File: config.mk
export PLATFORM = asap7
export DESIGN_NAME = pc_fetch_unit
export DESIGN_NICKNAME = d
export VERILOG_FILES = /design/src/rtl/pc_fetch_unit.sv
export SDC_FILE = /design/constraint.sdc
export NUM_CORES = 1
export LEC_CHECK = 0
export BUFFER_PORTS_ARGS = -buffer_cell BUFx2_ASAP7_75t_R
export CAP_MARGIN = 20
export CORE_MARGIN = 0.5
export CORE_UTILIZATION = 35
export CORNER = TC
export DETAILED_ROUTE_END_ITERATION = 10
export GPL_TIMING_DRIVEN = 0
export PLACE_DENSITY_LB_ADDON = 0.15
export SYNTH_ARGS = -nofsm -noshare
export SYNTH_HDL_FRONTEND = slang
export SYNTH_SLANG_ARGS = --single-unit
File: constraint.sdc
# times in ps, capacitances in fF
create_clock -name clk -period 1100 [get_ports clk]
set_input_delay 220 -clock clk [delete_from_list [all_inputs] [get_ports clk]]
set_output_delay 220 -clock clk [all_outputs]
set_load 0.5 [all_outputs]
File: src/rtl/pc_fetch_unit.sv
// Multicycle fetch/execute sequencer: holds PC and IR and fetches over a req/ready handshake.
// It also picks the next PC from the controller's PCSrc and halts on an illegal select or a misaligned target.
module pc_fetch_unit #(
    parameter logic [31:0] RESET_PC = 32'h0000_0000,
    parameter int          CNT_W    = 32
) (
    input  logic             clk,
    input  logic             rst,
    input  logic [1:0]       PCSrc,
    input  logic [31:0]      ImmExt,
    input  logic [31:0]      ALUResult,
    output logic             imem_req,
    output logic [31:0]      imem_addr,
    input  logic             imem_ready,
    input  logic [31:0]      imem_rdata,
    output logic             instr_valid,
    output logic [31:0]      Instr,
    output logic [6:0]       opcode,
    output logic [2:0]       funct3,
    output logic [6:0]       funct7,
    output logic [31:0]      PC,
    output logic [31:0]      PCPlus4,
    output logic             halted,
    output logic             misalign_err,
    output logic [CNT_W-1:0] retired
);

    typedef enum logic [1:0] {S_FETCH, S_WAIT, S_EXEC, S_HALT} state_t;

    state_t      state;
    logic [31:0] ir;
    logic [31:0] target;
    logic        illegal_sel;

    assign PCPlus4     = PC + 32'd4;
    assign imem_addr   = PC;
    assign Instr       = ir;
    assign opcode      = ir[6:0];
    assign funct3      = ir[14:12];
    assign funct7      = ir[31:25];
    assign illegal_sel = (PCSrc == 2'b11);

    always_comb begin
        target = PCPlus4;
        case (PCSrc)
            2'b01:   target = PC + ImmExt;
            2'b10:   target = {ALUResult[31:1], 1'b0};
            default: target = PCPlus4;
        endcase
    end

    // FETCH with imem_req low only occurs right after reset: it launches the first request.
    always_ff @(posedge clk or posedge rst) begin
        if (rst) begin
            state        <= S_FETCH;
            PC           <= RESET_PC;
            ir           <= 32'h0000_0013;
            imem_req     <= 1'b0;
            instr_valid  <= 1'b0;
            halted       <= 1'b0;
            misalign_err <= 1'b0;
            retired      <= '0;
        end else begin
            case (state)
                S_FETCH, S_WAIT: begin
                    if (imem_req && imem_ready) begin
                        ir          <= imem_rdata;
                        imem_req    <= 1'b0;
                        instr_valid <= 1'b1;
                        state       <= S_EXEC;
                    end else begin
                        imem_req <= 1'b1;
                        if (imem_req) state <= S_WAIT;
                    end
                end
                S_EXEC: begin
                    instr_valid <= 1'b0;
                    if (illegal_sel || (target[1:0] != 2'b00)) begin
                        halted       <= 1'b1;
                        misalign_err <= !illegal_sel;
                        state        <= S_HALT;
                    end else begin
                        PC       <= target;
                        retired  <= retired + CNT_W'(1);
                        imem_req <= 1'b1;
                        state    <= S_FETCH;
                    end
                end
                default: state <= S_HALT;
            endcase
        end
    end

endmodule
==> results.yml, run 1 <==
grt:
  overflow: 0
  grt_pass1_wl_um: 4807
  grt_max_degree: 38
  gr-usage-all-layers: 0.1009
  grt_pass1_vias: 9096
timing:
  rsz0062_at_grt: "no"
  fin_crit_ps: 732.0
  finalCritPeriodShare: 0.6655
  final.setup.worst_slack_ps: 368.0
  fmax_mhz: 1366
  finalHoldViolCount: 0
  worst_pin_slew_ps: 128.8
  setup_tns_ps: 0
  fin_skew_ps: 6.516
  slew_headroom: 0.5975
  setup_viol: 0
  maxSlewViolCount: 0
clock_network:
  htree_levels: 3
  ctsResizeCount: 0
  clkLatencyLatePin_ps: 71
  tritoncts: "built"
  numCtsBuffers: 9
  clockBufferDepth: 2
  hold_buffers: 0
  postCtsSetupBuffers: 0
  clock-sinks: 102
  path_clk_slew_ps: 34
  root_buffer: "BUFx4"
cells_and_area:
  final_common_cell: "BUFx2"
  areaGrowthSynthToFinish_pct: 26.72
  insertedDiodeCount: 0
  drive_above_1_share: 0.5304
  mostFrequentLayoutCells: "365 x BUFx2, 117 x INVx1, 102 x DFFASRHQNx1, 102 x TIEHIx1, 86 x XNOR2x2"
  nets: 1396
  design_area_sq_um: 150.0
synth:
  syn_inst: 901
  ys_ff_latch: 102
  yosysWarnings: 1
  ys.flop_type: "DFFASRHQNx1"
  syn_area_sq_um: 118.4
  ys_seq_area_frac: 0.3266
  syn_avg_cell_area_sq_um: 0.1314
  async_flop_share: 1.000
  netlist-cell-type-count: 38
place:
  gp_congestion: 0.5701
  placed_cell_area_sq_um: 148.0
  hpwlAfterDp_um: 2519
  portBuffers: 279
  dp_slack_ps: 424.6
route:
  routed_wl_um: 3186
  route.detailed.drc: 0
  drt-vias-per-instance: 6.856
  drt_iter0_markers: 225
  dr_total_vias: 9825
  firstDrtPassIters: 4
  antenna_left: 0
  avgRoutedWirePerCell_um: 2.223
floorplan:
  start_util: 0.3575
  top_level_ports: 282
  coreArea_sq_um: 331.2
  die_area_sq_um: 376.1
  die_w_um: 19.39
  die_h_um: 19.39
  num_rows: 67
power_and_ir_drop:
  p_per_area_nw_per_um2: 5114
  p_leak_nw: 113.2
  vdd_drop_max_v: 0.001160
worst_setup_path:
  crit-reg2reg-launch: "PC[0]"
  path_delay_family: "simple AND/OR/NAND/NOR gates"
  crit_slowest_cell: "DFFASRHQNx1"
  crit_chain: "OR5x1, OR5x1, BUFx3, OR3x1, OR4x1, OR3x1, OR2x2, XNOR2x1, BUFx2"
  worstSetupStartpointType: "flip-flop"
  critPathKind: "flip-flop to output pin"
  cpPeakStageDelay_ps: 88
  cp-end-kind: "output pin"
  crit_required_ps: 880
  worstPathMaxFanout: 8
  critPathLaunch: "PC[2]"
  critPathBufInv: 2
  crit_arrival_ps: 512
hold_path:
  hold_class: "flip-flop to flip-flop"
  hold_start: "instr_valid"
run_status:
  status: "complete, no violations"
flow_run:
  drv_cap: 0
flip-flops by register name, summed over array words and instances (netlist names):
signal        count
misalign_err      1
PC               32
halted            1
instr_valid       1
Instr            32
retired          32
state             2
imem_req          1
final timing paths:
kind | cells after the start | endpoint | slack [ps]
max in group asynchronous | 4 | Instr[1] | 787
worst min register to register | 1 | instr_valid | 55
min in group asynchronous | 2 | retired[24] | 168
worst max-delay path | 9 | PCPlus4[21] | 368
worst max register to register | 12 | retired[31] | 577
worst min-delay path | 1 | instr_valid | 55
layer usage:
layer / track usage / vias to the layer above / routed length [um] / share of wire
M1: - / 3680 / - / -
M2: 0.2464 / 5381 / 1319 / 0.41
M3: 0.1954 / 614 / 1483 / 0.47
M4: 0.02613 / 150 / 272 / 0.085
M5: 0.02527 / 0 / 110 / 0.035
M6: 0 / 0 / 0 / 0
M7: 0 / - / 0 / 0
per-stage QoR:
stage	hold slack, ps	utilization	cells	power, W
6_report	55.40	0.4531	1433	0.0007674
2_1_floorplan	53.90	-	1002	0.0005673
3_5_place_dp	56.34	0.4468	1417	0.0007087
3_3_place_gp	56.36	0.4441	1415	0.0007073
4_1_cts	55.17	0.4531	1433	0.0007719
5_1_grt	56.27	0.4531	1433	0.0008003
power by group:
group | total [W] | internal (W) | switching, W
registers | 0.000188 | 0.000154 | 0.0000336
clock network | 0.0000633 | 0.0000216 | 0.0000417
logic | 0.000517 | 0.000290 | 0.000226
worst reg2reg max path: stages (launching register included):
cell	delay, ps
DFFASRHQNx1	69
INVx1	32
NAND2x1	18
FAx1	55
INVx1	14
AO32x1	25
BUFx2	30
NAND2x2	23
OR5x1	70
OR5x1	62
OR4x1	51
OR3x1	40
XNOR2x1	15
synthesized netlist by cell type, drive strengths merged, types with 2 or more instances:
master	number	area (sq um)
AND2	73	6.386
AND3	16	1.400
AND4	6	0.6124
AO21	60	5.249
AO211	2	0.4666
AO22	4	0.5249
AO221	24	3.499
AO222	2	0.3499
AO32	5	0.5832
AOI21	12	1.400
AOI211	4	0.6998
AOI22	9	1.312
AOI221	9	1.837
BUF	86	6.284
DFFASRHQN	102	38.67
INV	118	5.161
MAJ	14	1.837
NAND2	48	4.257
NOR2	8	0.6998
OA21	58	5.919
OA211	19	2.216
OA22	7	1.021
OA31	2	0.4374
OAI21	22	2.566
OR2	24	2.100
OR3	37	3.237
OR4	15	1.531
OR5	6	0.6998
XNOR2	88	14.14
XOR2	16	2.566
layout make-up:
cell class	count	area, sq um
inverter	118	5.190
sequential	102	38.67
clock inverter	5	0.9040
fill	1904	181.1
buffer	86	6.284
clock buffer	11	1.166
timing repair buffer	281	21.21
tap	134	3.907
tie	102	4.461
multi-input combinational	594	68.25
logic make-up (layout without fill, tap and decap cells):
| kind of cell | count (synthesis) | in the layout | share of synthesized area |
|---|---|---|---|
| and+or+nand+nor | 235 | 235 | 0.1794 |
| buffers and inverters | 204 | 501 | 0.09666 |
| adders and majority gates | 15 | 15 | 0.01724 |
| xor gates and xnor gates | 104 | 104 | 0.1411 |
| other | 1 | 102 | 0.0003694 |
| DFF | 102 | 102 | 0.3266 |
| AOI/OAI and AO/OA | 240 | 240 | 0.2386 |
Power figures use the tool's default switching activity.
==> run 2, diff against run 1 <==
--- a/config.mk
+++ b/config.mk
@@ -5,6 +5,7 @@
 export SDC_FILE = /design/constraint.sdc
 export NUM_CORES = 1
 export LEC_CHECK = 0
+export ABC_AREA = 1
 export BUFFER_PORTS_ARGS = -buffer_cell BUFx2_ASAP7_75t_R
 export CAP_MARGIN = 20
 export CORE_MARGIN = 0.5
==> constraint.sdc (replaced) <==
# times in ps, capacitances in fF
create_clock -name clk -period 720 [get_ports clk]
set_input_delay 144 -clock clk [delete_from_list [all_inputs] [get_ports clk]]
set_output_delay 144 -clock clk [all_outputs]
set_load 0.5 [all_outputs]
==> run 2 against run 1 <==
Setup slack worse by 210 ps. Routed wire length increased by 12%. First-iteration DRC count fell by 14%. Via count up 13%. Power down 62%. Cell area grew 13%. Synthesized cell count up 30%. Non-clock buffer count is 1 lower. Flip-flop and latch count unchanged. Hold slack worse by 0.35 ps. Final cell count up 20%.
==> results.yml, run 2 <==
floorplan:
  top_level_ports: 282
  num_rows: 73
  start_util: 0.3535
  die_area_sq_um: 435.2
  coreArea_sq_um: 390.6
  die_h_um: 20.86
  die_w_um: 20.86
place:
  hpwlAfterDp_um: 2990
  portBuffers: 280
  placed_cell_area_sq_um: 168.1
  dp_slack_ps: 195.4
  gp_congestion: 0.5843
  dp_cells: 1698
cells_and_area:
  final_common_cell: "BUFx2"
  areaGrowthSynthToFinish_pct: 23.19
  n_fill_cell: 2222
  mostFrequentLayoutCells: "359 x BUFx2, 200 x INVx1, 147 x NOR2x1, 120 x AOI21x1, 114 x NAND2x1"
  drive_above_1_share: 0.3482
  insertedDiodeCount: 0
  final_util: 0.4355
  nets: 1665
  design_area_sq_um: 170.1
  fin_cells: 1714
power_and_ir_drop:
  seqPwrFrac: 0.434
  swShare: 0.3803
  clock_power_share: 0.329
  vdd_drop_max_v: 0.0007053
  p_leak_nw: 153.3
  combPwrFrac: 0.237
  switchingPower_w: 0.0001113
  intPower_w: 0.0001813
  p_per_area_nw_per_um2: 1721
route:
  routed_wl_um: 3558
  drt_iter0_markers: 193
  antenna_left: 0
  firstDrtPassIters: 4
  drt-vias-per-instance: 6.477
  avgRoutedWirePerCell_um: 2.076
  dr_total_vias: 11100
  route.detailed.drc: 0
worst_setup_path:
  worstPathMaxFanout: 8
  reg2reg_to: "PC[10]"
  rrSetupSlack_ps: 267
  crit_required_ps: 576
  ff2ff_path_depth: 9
  worstSetupStartpointType: "flip-flop"
  cp-end-kind: "output pin"
  crit_arrival_ps: 423
  critPathKind: "flip-flop to output pin"
  endpoint: "PCPlus4[31]"
  critPathLaunch: "PC[3]"
  crit-reg2reg-launch: "PC[0]"
clock_network:
  clkLatencyLatePin_ps: 73
  ctsResizeCount: 0
  clockBufferDepth: 2
  htree_levels: 3
  postCtsSetupBuffers: 0
  numCtsBuffers: 9
  root_buffer: "BUFx4"
  clock-sinks: 102
  path_clk_slew_ps: 33
  hold_buffers: 0
  tritoncts: "built"
grt:
  gr-usage-all-layers: 0.09974
  grt_max_degree: 42
  grt_pass1_wl_um: 5403
  overflow: 0
  grt_pass1_vias: 10320
synth:
  synth_comb_area_leader: "compound AO/OA/AOI/OAI gates"
  synthSimpleGateAreaFrac: 0.2549
  netlist-cell-type-count: 38
  async_flop_share: 1.000
  ys.flop_type: "DFFASRHQNx1"
  syn_area_sq_um: 138.1
  ys_seq_area_frac: 0.2800
  syn_inst: 1169
  yosysWarnings: 1
  synth_fa_ha_area_frac: 0.001478
  synth_compound_area_frac: 0.2609
  ys_ff_latch: 102
  synth-xor-area-share: 0.08827
  synth_area_leader_cell: "DFFASRHQNx1"
  synth.top_cell.area_share: 0.2800
  synth_most_common_cell: "INVx1"
  synth.area.top_cells: "DFFASRHQNx1 28%, AOI21x1 10%, NOR2x1 9.3%, NAND2x1 7.2%, OAI21x1 7.1%"
  syn_avg_cell_area_sq_um: 0.1181
  synth_common_cells: "201 x INVx1, 147 x NOR2x1, 120 x AOI21x1"
timing:
  setup_viol: 0
  slew_headroom: 0.6504
  rsz0062_at_grt: "no"
  finalCritPeriodShare: 0.7868
  fin_skew_ps: 6.322
  final.setup.worst_slack_ps: 153.5
  setup_tns_ps: 0
  finalHoldViolCount: 0
  fmax_mhz: 1765
  fin_crit_ps: 566.5
  maxSlewViolCount: 0
  worst_pin_slew_ps: 111.9
flow_run:
  drv_cap: 0
run_status:
  status: "complete, no violations"
hold_path:
  hold_class: "flip-flop to flip-flop"
run 2: worst min-delay path by stage:
stage                      start  cells after the start     end  slack (ps)
after floorplan           halted                      1  halted          54
after global placement    halted                      1  halted          56
after detailed placement  halted                      1  halted          56
after CTS                 halted                      1  halted          55
after global routing      halted                      1  halted          57
final                     halted                      1  halted          55
run 2: final cells by class:
type | instances | area, sq um | share of cell area
tie | 102 | 4.461 | 0.02623
inverter | 211 | 9.404 | 0.05528
multi-input combinational | 771 | 83.62 | 0.4916
sequential | 102 | 38.67 | 0.2273
tap | 146 | 4.257 | 0.02503
clock inverter | 6 | 1.035 | 0.006086
clock buffer | 10 | 0.9914 | 0.005828
timing repair buffer | 282 | 21.29 | 0.1251
buffer | 84 | 6.386 | 0.03754
run 2: power by group through the flow:
stage	clock network [W]	logic, W	registers, W
final	0.0000963	0.0000694	0.000127
after detailed placement	0	0.0000695	0.000132
after global routing	0.000105	0.0000736	0.000127
after global placement	0	0.0000676	0.000133
after floorplan	0	0.0000492	0.000133
after CTS	0.0000996	0.0000697	0.000127
run 2: per-layer routing:
metal / routed length [um] / share of wire / track usage / vias to the layer above
M1: - / - / - / 4334
M2: 1505 / 0.42 / 0.2438 / 5995
M3: 1554 / 0.44 / 0.1827 / 559
M4: 297 / 0.083 / 0.02906 / 209
M5: 200 / 0.056 / 0.03627 / 4
M6: 0 / 0 / 0 / 0
M7: 0 / 0 / 0 / -
run 2: logic make-up (layout without fill, tap and decap cells):
group / count (synthesis) / in the layout
AO/OA/AOI/OAI: 316 / 316
XOR/XNOR: 76 / 76
adder cells (fa/ha/maj): 1 / 1
buffers and inverters: 295 / 593
flip-flops: 102 / 102
other: 1 / 102
AND/OR/NAND/NOR: 378 / 378
run 2: stage by stage:
stage	power [W]	hold slack [ps]
after floorplan	0.0001817	53.84
after global placement	0.0002006	55.79
after detailed placement	0.0002013	56.35
after CTS	0.0002964	55.27
after global routing	0.0003055	57.05
final	0.0002928	55.05
run 2: worst max-delay path, cell delays in order (launching register included):
cell         delay (ps)
DFFASRHQNx1          86
NOR2x2               29
NAND2x2              31
NOR2x2               24
NAND3x2              33
NOR2x2               28
NAND2x2              24
NOR2x1               26
XOR2x2               40
BUFx2                18
==> run 3, diff against run 2 <==
==> constraint.sdc (replaced) <==
# times in ps, capacitances in fF
create_clock -name clk -period 530 [get_ports clk]
set_input_delay 106 -clock clk [delete_from_list [all_inputs] [get_ports clk]]
set_output_delay 106 -clock clk [all_outputs]
set_load 0.5 [all_outputs]
==> run 3 against run 2 <==
Clock skew is 0.066 ps higher. Sequential power is 36% higher. Largest cell class unchanged. First-iteration DRC count is 1.0% lower. Via count is 0.29% higher. Power is 36% higher. Die area stayed put. Sequential share of layout area is 0.14 points lower. Final cell count is 0.58% higher.
==> results.yml, run 3 (synthesis results as in run 2) <==
clock_network:
  numCtsBuffers: 9
  clock-sinks: 102
  root_buffer: "BUFx4"
  htree_levels: 3
  path_clk_slew_ps: 33
  clockBufferDepth: 2
  clkLatencyLatePin_ps: 73
  tritoncts: "built"
grt:
  grt_max_degree: 42
  grt_pass1_vias: 10330
  overflow: 0
  gr-usage-all-layers: 0.09977
  grt_pass1_wl_um: 5404
timing:
  finalCritPeriodShare: 0.9650
  finalHoldViolCount: 0
  slew_headroom: 0.6504
  fmax_mhz: 1955
  final.setup.worst_slack_ps: 18.56
  setup_viol: 0
  maxSlewViolCount: 0
  fin_crit_ps: 511.4
  fin_skew_ps: 6.388
  worst_pin_slew_ps: 111.9
place:
  dp_cells: 1698
  gp_congestion: 0.5843
  portBuffers: 280
  dp_slack_ps: 43.45
  hpwlAfterDp_um: 2990
power_and_ir_drop:
  clock_power_share: 0.329
  swShare: 0.3801
  switchingPower_w: 0.0001511
  combPwrFrac: 0.237
  p_leak_nw: 155.7
  p_per_area_nw_per_um2: 2323
  intPower_w: 0.0002463
  seqPwrFrac: 0.434
  vdd_drop_max_v: 0.0009575
floorplan:
  die_area_sq_um: 435.2
  coreArea_sq_um: 390.6
  top_level_ports: 282
  num_rows: 73
  start_util: 0.3535
  die_h_um: 20.86
  die_w_um: 20.86
cells_and_area:
  multi_input_area_sq_um: 83.73
  regArea_sq_um: 38.67
  areaGrowthSynthToFinish_pct: 23.95
  final_util: 0.4382
  nets: 1675
  drive_above_1_share: 0.3536
  n_fill_cell: 2226
  final_common_cell: "BUFx2"
  mostFrequentLayoutCells: "359 x BUFx2, 200 x INVx1, 145 x NOR2x1, 120 x AOI21x1, 114 x NAND2x1"
  fin_cells: 1724
  insertedDiodeCount: 0
worst_setup_path:
  crit_required_ps: 424
  worstSetupStartpointType: "flip-flop"
  crit_arrival_ps: 405
  worstPathMaxFanout: 7
  cp-end-kind: "output pin"
  critPathKind: "flip-flop to output pin"
route:
  dr_total_vias: 11130
  antenna_left: 0
  firstDrtPassIters: 4
  routed_wl_um: 3570
  drt_iter0_markers: 191
  avgRoutedWirePerCell_um: 2.071
  drt-vias-per-instance: 6.458
  route.detailed.drc: 0
run_status:
  status: "complete, no violations"
flow_run:
  drv_cap: 0
hold_path:
  hold_class: "input port to async pin"
run 3: cell count changes in the layout (fill, tap and decap cells not counted), sizes merged:
cell	change
BUF	+10
run 3: per-stage QoR:
stage	power (W)	setup TNS [ps]	hold WS (ps)	area (sq um)
after floorplan	0.0002468	0	53.84	142.5
after global placement	0.0002724	-335.0	55.79	167.2
after detailed placement	0.0002734	0	56.35	168.1
after CTS	0.0004026	0	42.75	170.2
after global routing	0.0004149	-0.4063	39.53	171.2
final	0.0003975	0	46.14	171.2
run 3: path summary, 6_finish.rpt:
path                               end  depth (start not counted)           start  slack (ps)
max                        PCPlus4[31]                         10           PC[2]          19
min                          Instr[31]                          2             rst          46
max reg2reg                retired[11]                         10           PC[0]          78
min reg2reg                     halted                          1          halted          55
max in group asynchronous       PC[30]                          3             rst         393
min in group clk             Instr[18]                          2  imem_rdata[18]          48
run 3: worst max-delay path, cell delays in order, from the launching register on:
cell         delay, ps
DFFASRHQNx1         68
BUFx6f              25
NOR2x2              18
NAND2x2             27
NOR2x2              21
NAND3x2             32
NOR2x2              27
NAND2x2             27
NOR2x2              21
XOR2x2              38
BUFx2               18
run 3: cell type report:
class / instances / area share
tap: 146 / 0.02487
buffer: 84 / 0.03731
clock inverter: 6 / 0.006048
multi-input combinational: 771 / 0.4892
sequential: 102 / 0.2259
inverter: 211 / 0.05494
timing repair buffer: 292 / 0.1298
clock buffer: 10 / 0.005793
tie: 102 / 0.02607
run 3: repair_timing:
action,CTS,global route
hold buffers,0,0
endpoints found under the setup margin,1,3
gates resized for setup,0,2
setup buffers,1,9
pin swaps,0,4
run 3: metal layers:
| metal | vias up | wire length (um) | part of all wire | track usage |
|---|---|---|---|---|
| M7 | - | 0 | 0 | 0 |
| M6 | 0 | 0 | 0 | 0 |
| M5 | 4 | 199 | 0.056 | 0.03627 |
| M4 | 203 | 298 | 0.083 | 0.02906 |
| M3 | 558 | 1560 | 0.44 | 0.1827 |
| M2 | 6014 | 1512 | 0.42 | 0.2439 |
| M1 | 4354 | - | - | - |
run 3: power groups by stage:
| stage | sequential [W] | combinational [W] | clock (W) |
|---|---|---|---|
| floorplan | 0.000180 | 0.0000668 | 0 |
| global placement | 0.000181 | 0.0000918 | 0 |
| CTS | 0.000173 | 0.0000946 | 0.000135 |
| detailed placement | 0.000179 | 0.0000944 | 0 |
| finish | 0.000173 | 0.0000942 | 0.000131 |
| global route | 0.000172 | 0.0000999 | 0.000143 |
